==> src/rtl/serial_sub_nor.sv <==
// Bit-serial subtractor: diff = a - b - bin, one bit per clock LSB first through a 1-bit slice.
// start is accepted only in IDLE; done pulses for one cycle WIDTH edges after the accepting edge.
module serial_sub_nor #(
  parameter int WIDTH = 8
) (
  input  logic             clk,
  input  logic             rst,
  input  logic             start,
  input  logic [WIDTH-1:0] a,
  input  logic [WIDTH-1:0] b,
  input  logic             bin,
  output logic             busy,
  output logic             done,
  output logic [WIDTH-1:0] diff,
  output logic             bout
);

  localparam int CW = $clog2(WIDTH);

  typedef enum logic [1:0] {
    IDLE = 2'd0,
    RUN  = 2'd1,
    DONE = 2'd2
  } state_t;

  state_t state;
  state_t state_nxt;

  logic [WIDTH-1:0] sa;
  logic [WIDTH-1:0] sb;
  logic [WIDTH-1:0] sd;
  logic             br;
  logic [CW-1:0]    cnt;

  logic             d;
  logic             br_nxt;
  logic             last;
  logic [WIDTH-1:0] sd_nxt;

  // single full-subtractor slice
  assign d      = sa[0] ^ sb[0] ^ br;
  assign br_nxt = (~sa[0] & sb[0]) | (~(sa[0] ^ sb[0]) & br);
  assign last   = (cnt == CW'(WIDTH - 1));
  assign sd_nxt = {d, sd[WIDTH-1:1]};

  assign busy = (state != IDLE);
  assign done = (state == DONE);

  always_ff @(posedge clk or posedge rst) begin
    if (rst) begin
      state <= IDLE;
    end else begin
      state <= state_nxt;
    end
  end

  always_comb begin
    state_nxt = state;
    case (state)
      IDLE:    if (start) state_nxt = RUN;
      RUN:     if (last) state_nxt = DONE;
      DONE:    state_nxt = IDLE;
      default: state_nxt = IDLE;
    endcase
  end

  // diff/bout are only touched on the DONE-entry edge so they hold the previous result
  always_ff @(posedge clk or posedge rst) begin
    if (rst) begin
      sa   <= '0;
      sb   <= '0;
      sd   <= '0;
      br   <= 1'b0;
      cnt  <= '0;
      diff <= '0;
      bout <= 1'b0;
    end else begin
      case (state)
        IDLE: begin
          if (start) begin
            sa  <= a;
            sb  <= b;
            br  <= bin;
            cnt <= '0;
            sd  <= '0;
          end
        end
        RUN: begin
          sa  <= {1'b0, sa[WIDTH-1:1]};
          sb  <= {1'b0, sb[WIDTH-1:1]};
          sd  <= sd_nxt;
          br  <= br_nxt;
          cnt <= cnt + CW'(1);
          if (last) begin
            diff <= sd_nxt;
            bout <= br_nxt;
          end
        end
        default: begin
        end
      endcase
    end
  end

endmodule

==> config.mk <==
export PLATFORM = ihp-sg13g2
export DESIGN_NAME = serial_sub_nor
export DESIGN_NICKNAME = d
export VERILOG_FILES = /design/src/rtl/serial_sub_nor.sv
export SDC_FILE = /design/constraint.sdc
export NUM_CORES = 1
export LEC_CHECK = 0
export CORE_ASPECT_RATIO = 0.6
export CORE_UTILIZATION = 30
export DETAILED_ROUTE_END_ITERATION = 16
export DONT_BUFFER_PORTS = 1
export PLACE_DENSITY = 0.56
export SLEW_MARGIN = 10
export SYNTH_ARGS = -nofsm -noshare
export SYNTH_HDL_FRONTEND = slang
export SYNTH_SLANG_ARGS = --single-unit
==> constraint.sdc <==
create_clock -name clk -period 1.4 [get_ports clk]
set_clock_uncertainty 0.1 [all_clocks]
set_input_delay 0.21 -clock clk [delete_from_list [all_inputs] [get_ports clk]]
set_output_delay 0.21 -clock clk [all_outputs]
set_load 0.01 [all_outputs]
==> flow_summary.ini, run 1 <==
[run_status]
status = completed

[die]
die_w_um = 169
tap-cell-count = 0
io_pins = 31
fp.coreArea_um2 = 10100
initial_utilization_pct = 31.9
die_h_um = 115
rows = 20
dieArea_um2 = 19400

[detailed_routing]
routedWlPerCell_um = 30.7
antenna_left = 0
routed_via_density = 6.49
routed_wl_um = 4980
drt-initial-drc-count = 61
vias = 1052
drc = 0
first_pass_iters = 4

[global_route]
busiest_layer = Metal2
grt_pass1_wl_um = 7630
grtUsagemetal4_pct = 0
grt_start_max_net_pins = 9
grt_usage_pct = 3.71
grtUsagemetal3_pct = 7.16
grt_pass1_vias = 1147
antenna_found_initial = 0
metal2_usage_pct = 7.66
overflow = 0

[logic_synthesis]
yosysSeqAreaShare_pct = 57.8
ys_types = 22
synth.cell_area_um2 = 3220
ys_warn_count = 1
synth_nets = 160
synth_top_area_cell = dfrbpq_1
synthMostInstantiatedCell = dfrbpq_1
synth_top_area_share_pct = 57.8
ys_top_cells_by_area = dfrbpq_1 58%, mux2_1 20%, o21ai_1 3.9%, buf_16 2.8%, nand3_1 2.8%
ys.flop_type = dfrbpq_1
synthTopCellsByCount = 38 x dfrbpq_1, 36 x mux2_1, 14 x o21ai_1, 10 x nand3_1, 9 x inv_1
syn_inst = 140
ys_ff_latch = 38
avgSynthCellArea_um2 = 23.0

[timing]
slew_headroom_pct = 90.3
fmax_mhz = 863
period_minus_slack_ns = 1.16
fin_tns_setup_ns = 0
final_max_slew_viol_count = 0
setup-violations-final = 0
rsz0062_at_grt = false
drv_fanout = 0
tightestPinTransition_ns = 0.243
whs_ns = 0.102
post-route-period-util_pct = 82.7
final_hold_viol_count = 0

[flow_run]
cap_violations = 0

[layout]
final_cell_area_um2 = 3360
num-nets-final = 182
fillers = 649
antennaDiodeCount = 0
syn_to_final_growth_pct = 4.45
fin_cells = 162
drive_gt1_share_pct = 11.1

[cts]
ctsHtreeMaxLevel = 3
cts_max_path_buffers = 2
cts_made_buffers = 9
clk_root_buffer_cell = buf_4
cts_resized = 0
cts_setup_buffers = 0
clock-sinks = 38
clkTransAtPathRegs_ns = 0.04
clock_latency_ns = 0.23
cts_tree = built

[power]
p_leak_nw = 437
irDropWorstVdd_v = 0.0155
power_density_nw_per_um2 = 1050

[setup_path]
worst_setup_path_end_kind = register
timing.rr.start = state[1]$_DFFE_PP0P_
ff2ff_setup_slack_ns = 0.24
endpoint = sa[7]$_DFFE_PP0P_
cp-startpoint = state[1]$_DFFE_PP0P_
worst-path-max-fanout = 7
worstRegToRegCells = 4
timing.rr.end = sa[7]$_DFFE_PP0P_
critical_path_required_ns = 1.40
critPathKind = register to register
startpoint_type = register
worstPathArrival_ns = 1.15

[placed_design]
gp_congestion = 0.494
placed_cell_area_um2 = 3170
port-buffer-count = 0
dpl.hpwl_um = 3900
place_inst = 148

[min_path]
hold_path_class = input port to register
[area by class of cell]
class                      instances  area [µm²]  share of cell area, %
sequential                        38        1860                   55.4
multi-input combinational         85        1140                   33.8
clock inverter                     2        10.9                  0.324
timing repair buffer              18         161                   4.80
inverter                          10        59.9                   1.78
clock buffer                       9         131                   3.89
[per-layer routing]
layer   part of all wire, %  vias up  wire length (µm)
Metal5                 0.36        -                18
Metal4                  1.2        2                60
Metal3                   53       14              2640
Metal2                   45      478              2260
Metal1                    -      558                 -
[metrics by stage]
stage	power [mW]	setup slack (ns)	utilization, %
finish	3.52	0.242	33.3
CTS	3.56	0.249	33.3
detailed placement	3.07	0.265	31.4
global placement	3.04	0.291	31.4
global route	3.71	0.134	33.3
floorplan	2.94	0.221	-
[placed cells by master, fill, tap and decap left out]
cell           instances
dfrbpq_1              38
mux2_1                36
o21ai_1               14
buf_1                 13
inv_1                 11
nand3_1               10
buf_4                  9
nand2_1                6
nor2_1                 3
nor2b_1                3
mux2_2                 3
dlygate4sd3_1          3
nand2b_2               2
a21oi_1                2
or2_1                  2
buf_2                  2
or2_2                  1
xor2_1                 1
xnor2_1                1
inv_4                  1
and2_1                 1
[state kept, by name (all words and copies together), names as in the netlist]
register	flops
bout	1
br	1
cnt	3
diff	8
sa	8
sb	8
sd	7
state	2
[worst max-delay path: stages (launching register included)]
cell	delay [ns]
dfrbpq_1	0.22
nor2_1	0.16
nand3_1	0.11
dlygate4sd3_1	0.40
o21ai_1	0.04
[report_power, final]
part	switching [mW]	internal (mW)	total, mW
Sequential	0.203	2.05	2.25
Combinational	0.325	0.462	0.787
Clock	0.240	0.239	0.479
Total	0.768	2.75	3.52
[worst min path at each step]
stage | start | endpoint | slack [ns] | depth (start not counted)
6_report | a[3] | sa[3]$_DFFE_PP0P_ | 0.10 | 2
5_1_grt | a[3] | sa[3]$_DFFE_PP0P_ | 0.08 | 2
2_1_floorplan | sd[1]$_DFFE_PP0P_ | sd[1]$_DFFE_PP0P_ | 0.17 | 2
3_5_place_dp | sd[1]$_DFFE_PP0P_ | sd[1]$_DFFE_PP0P_ | 0.19 | 2
4_1_cts | a[3] | sa[3]$_DFFE_PP0P_ | 0.09 | 2
3_3_place_gp | sd[1]$_DFFE_PP0P_ | sd[1]$_DFFE_PP0P_ | 0.19 | 2
[timing repair]
action	in CTS	in global routing
endpoints found under the hold margin	2	0
endpoints found under the setup margin	0	0
hold buffers	3	0
[kinds of logic after synthesis]
kind of cell | after synthesis | share of synthesized area [%]
and+or+nand+nor | 28 | 7.78
buffers and inverters | 17 | 6.82
xor gates and xnor gates | 2 | 0.902
muxes | 39 | 22.2
AOI/OAI and AO/OA | 16 | 4.51
DFF | 38 | 57.8
Power figures use the tool's default switching activity.
==> run 2, diff against run 1 <==
- clock period: 1.4 -> 1.2 ns (I/O delays scaled with it)
==> run 2 against run 1 <==
Count of clock-buffer cells in the layout stayed put. Core utilization is 0.52 points higher. Via count is 0.48% higher. Final area is 1.6% higher. Routed wire length is 1.8% higher. Die area stayed put. Critical path depth stayed put. Flip-flop and latch count stayed put. Critical path type unchanged. Highest routed layer is now Metal4.
==> flow_summary.ini, run 2 (synthesis results as in run 1) <==
[run_status]
status = completed

[timing]
final_hold_viol_count = 0
fmax_mhz = 888
setup-violations-final = 0
tightestPinTransition_ns = 0.228
period_minus_slack_ns = 1.13
fin_tns_setup_ns = 0
drv_fanout = 0
whs_ns = 0.0718
post-route-period-util_pct = 93.8
final_max_slew_viol_count = 0
slew_headroom_pct = 90.9
rsz0062_at_grt = false

[cts]
clock-sinks = 38
clkTransAtPathRegs_ns = 0.04
clock_latency_ns = 0.23
cts_max_path_buffers = 2
cts_made_buffers = 9
ctsHtreeMaxLevel = 3
cts_tree = built
clk_root_buffer_cell = buf_4

[layout]
final_common_cell = dfrbpq_1
drive_gt1_share_pct = 14.1
largestRegisters = diff: 8 flops, sa: 8 flops, sb: 8 flops
fillers = 636
num-nets-final = 183
final-seq-area_um2 = 1860
multi_input_area_um2 = 1140
final_cell_mix = 38 x dfrbpq_1, 36 x mux2_1, 14 x o21ai_1
antennaDiodeCount = 0
syn_to_final_growth_pct = 6.09

[setup_path]
worstPathArrival_ns = 1.14
cp_common_cell = mux2_1
ff2ff_setup_slack_ns = 0.07
startpoint_type = register
worstRegToRegCells = 4
critical_path_required_ns = 1.21
worst-path-max-fanout = 8
worst_setup_path_end_kind = register
cp_num_cells = 4
critPathKind = register to register
crit_buf_inv = 1
timing.rr.start = state[1]$_DFFE_PP0P_
timing.rr.end = sa[1]$_DFFE_PP0P_
critPathTopFamily = multiplexers
cp_slowest_cell = dfrbpq_1
critPathMaxStageDelay_ns = 0.24
critical_path.cell_chain = nand2b_2 -> buf_2 -> mux2_1 -> mux2_1

[min_path]
holdPathStages = 2
min_from = b[2]
hold_path_class = input port to register
hold_end = sb[2]$_DFFE_PP0P_

[power]
irDropWorstVdd_v = 0.00726
power_density_nw_per_um2 = 1220
p_leak_nw = 437

[detailed_routing]
drt-metal2-wl_um = 2330
drc = 0
first_pass_iters = 4
wl_metal3_um = 2690
routedWlPerCell_um = 31.1
dr_wl_metal4_um = 47
vias = 1057
routed_via_density = 6.48
routed_wl_um = 5070
antenna_left = 0
drt-initial-drc-count = 20

[flow_run]
cap_violations = 0

[die]
rows = 20
io_pins = 31
die_w_um = 169
die_h_um = 115
initial_utilization_pct = 31.9
tap-cell-count = 0
dieArea_um2 = 19400
fp.coreArea_um2 = 10100

[placed_design]
port-buffer-count = 0
gp_congestion = 0.486
dpl.hpwl_um = 3970

[global_route]
overflow = 0
grt_pass1_wl_um = 8090
grt_pass1_vias = 1202
grt_usage_pct = 3.89
antenna_found_initial = 0
grt_start_max_net_pins = 9
run 2: cell types whose count changed in the layout (fill, tap and decap cells not counted):
cell and change:
buf_2 +1, nor2_1 -1, buf_4 +1, buf_8 +2, nor2_2 +1, buf_1 -3
run 2: area by class of cell:
| class | instances | share of cell area [%] |
|---|---|---|
| timing repair buffer | 19 | 6.16 |
| inverter | 10 | 1.75 |
| clock buffer | 9 | 3.83 |
| sequential | 38 | 54.5 |
| clock inverter | 2 | 0.319 |
| multi-input combinational | 85 | 33.4 |
run 2: per-stage QoR:
step                instance area [µm²]  power, mW  worst slack [ns]  std cells  util, %
finish                             3410       4.15            0.0744        163     33.8
global route                       3410       4.37           0.00174        163     33.8
CTS                                3410       4.18            0.0635        163     33.8
detailed placement                 3220       3.60            0.0875        149     31.9
global placement                   3220       3.57             0.134        149     31.9
floorplan                          3220       3.43            0.0513        140        -
run 2: where the power goes:
| part | total, mW | switching [mW] | internal [mW] |
|---|---|---|---|
| logic | 0.947 | 0.387 | 0.560 |
| registers | 2.63 | 0.239 | 2.39 |
| clock network | 0.570 | 0.290 | 0.280 |
run 2: worst max-delay path by stage:
stage,slack [ns],startpoint,to
floorplan,0.05,rst,bout$_DFFE_PP0P_
global placement,0.13,state[1]$_DFFE_PP0P_,br$_DFFE_PP0P_
detailed placement,0.09,state[1]$_DFFE_PP0P_,sa[1]$_DFFE_PP0P_
CTS,0.06,state[1]$_DFFE_PP0P_,sb[7]$_DFFE_PP0P_
global route,0.002,state[1]$_DFFE_PP0P_,sa[5]$_DFFE_PP0P_
finish,0.07,state[1]$_DFFE_PP0P_,sa[1]$_DFFE_PP0P_
run 2: what timing repair did:
item | in CTS | in global routing
endpoints found under the setup margin | 0 | 1
hold buffers | 3 | 0
gates resized for setup | 0 | 2
hold endpoints to repair | 2 | 0
setup buffers | 0 | 0
run 2: per-layer routing:
metal | vias to the layer above | share of wire (%) | global-route usage [%]
Metal4 | 0 | 0.93 | 0
Metal2 | 490 | 46 | 8.58
Metal5 | - | 0 | 0
Metal3 | 10 | 53 | 7.09
Metal1 | 557 | - | -
==> run 3, diff against run 2 <==
- CORE_ASPECT_RATIO: 0.6 -> 1.4
==> run 3 against run 2 <==
Sequential power about the same. Final cell count up 3.1%. Core utilization is 1.2 points lower. Global-route usage barely moved. First-iteration DRC count grew 110%. Via count grew 1.6%. Fmax is 3.6% higher.
==> flow_summary.ini, run 3 (synthesis results as in run 1) <==
[setup_path]
cp_slowest_cell = dlygate4sd3_1
critPathKind = register to register
critPathMaxStageDelay_ns = 0.39
worst_setup_path_end_kind = register
critical_path_required_ns = 1.19
worst-path-max-fanout = 7
critPathTopFamily = buffers and inverters
worstPathArrival_ns = 1.08
crit_buf_inv = 1
startpoint_type = register
critical_path.cell_chain = nor2_2 -> nand3_1 -> dlygate4sd3_1 -> o21ai_1

[layout]
fillers = 679
largestRegisters = diff: 8 flops, sa: 8 flops, sb: 8 flops
antennaDiodeCount = 0
syn_to_final_growth_pct = 6.54
final_common_cell = dfrbpq_1
drive_gt1_share_pct = 13.1
final-seq-area_um2 = 1860
final_cell_mix = 38 x dfrbpq_1, 36 x mux2_1, 16 x buf_1
multi_input_area_um2 = 1140
num-nets-final = 188

[run_status]
status = completed

[timing]
whs_ns = 0.0793
final_hold_viol_count = 0
final_max_slew_viol_count = 0
post-route-period-util_pct = 90.5
rsz0062_at_grt = false
fmax_mhz = 920
slew_headroom_pct = 91.8
setup-violations-final = 0
period_minus_slack_ns = 1.09
tightestPinTransition_ns = 0.207
drv_fanout = 0
setup_ws_ns = 0.113
fin_tns_setup_ns = 0

[placed_design]
dpl.hpwl_um = 4150
gp_congestion = 0.474
place_ws_ns = 0.126
port-buffer-count = 0

[detailed_routing]
wl_metal3_um = 1980
drt-initial-drc-count = 43
drc = 0
dr_wl_metal4_um = 24
routed_wl_um = 5100
vias = 1074
routedWlPerCell_um = 30.4
routed_via_density = 6.39
drt-metal2-wl_um = 3090
antenna_left = 0
first_pass_iters = 4

[die]
rows = 32
die_w_um = 123
initial_utilization_pct = 30.6
fp.coreArea_um2 = 10500
dieArea_um2 = 19300
die_h_um = 158
tap-cell-count = 0
io_pins = 31

[cts]
clkTransAtPathRegs_ns = 0.04
clk_root_buffer_cell = buf_4
cts_tree = built
cts_setup_buffers = 0
clock-sinks = 38
cts_made_buffers = 9
clock_latency_ns = 0.22
cts_max_path_buffers = 2
ctsHtreeMaxLevel = 3

[power]
power_density_nw_per_um2 = 1210
p_leak_nw = 459
irDropWorstVdd_v = 0.00367

[global_route]
grt_pass1_vias = 1158
overflow = 0
grt_pass1_wl_um = 7910
grt_start_max_net_pins = 9
grt_usage_pct = 3.93
antenna_found_initial = 0

[flow_run]
cap_violations = 0

[min_path]
hold_path_class = input port to register
-- run 3: area by class of cell --
type	instances	area share, %
Clock buffer	9	3.81
Clock inverter	2	0.317
Inverter	10	1.75
Multi-Input combinational cell	85	33.3
Sequential cell	38	54.3
Timing Repair Buffer	24	6.56
-- run 3: what timing repair did --
| action | in CTS | in global routing |
|---|---|---|
| hold buffers | 3 | 0 |
| endpoints found under the setup margin | 0 | 1 |
| gates resized for setup | 0 | 1 |
| endpoints found under the hold margin | 2 | 0 |
-- run 3: per-stage QoR --
step | power, mW | util (%) | cell area (µm²) | std cells
4_1_cts | 4.21 | 32.6 | 3430 | 168
6_report | 4.16 | 32.6 | 3430 | 168
3_5_place_dp | 3.64 | 30.8 | 3240 | 154
5_1_grt | 4.38 | 32.6 | 3430 | 168
2_1_floorplan | 3.43 | - | 3220 | 140
3_3_place_gp | 3.59 | 30.8 | 3240 | 154
-- run 3: metal layers --
layer / GRT usage (%) / vias up / part of all wire, %
Metal5: 0 / - / 0.078
Metal4: 0 / 2 / 0.47
Metal3: 5.37 / 12 / 39
Metal2: 11.2 / 492 / 61
Metal1: - / 568 / -
-- run 3: power by group --
group          internal [mW]  switching (mW)
logic                  0.567           0.408
clock network          0.279           0.267
registers               2.39           0.245
-- run 3: path summary, 6_finish.rpt --
| check | startpoint | cells after the start | slack (ns) | endpoint |
|---|---|---|---|---|
| setup reg to reg | state[1]$_DFFE_PP0P_ | 4 | 0.11 | sb[7]$_DFFE_PP0P_ |
| max in group asynchronous | rst | 3 | 0.56 | sd[6]$_DFFE_PP0P_ |
| min in group asynchronous | rst | 1 | 0.15 | sb[3]$_DFFE_PP0P_ |
| setup / recovery | state[1]$_DFFE_PP0P_ | 4 | 0.11 | sb[7]$_DFFE_PP0P_ |
| hold reg to reg | sd[1]$_DFFE_PP0P_ | 2 | 0.19 | sd[1]$_DFFE_PP0P_ |
| hold / removal | a[4] | 2 | 0.08 | sa[4]$_DFFE_PP0P_ |
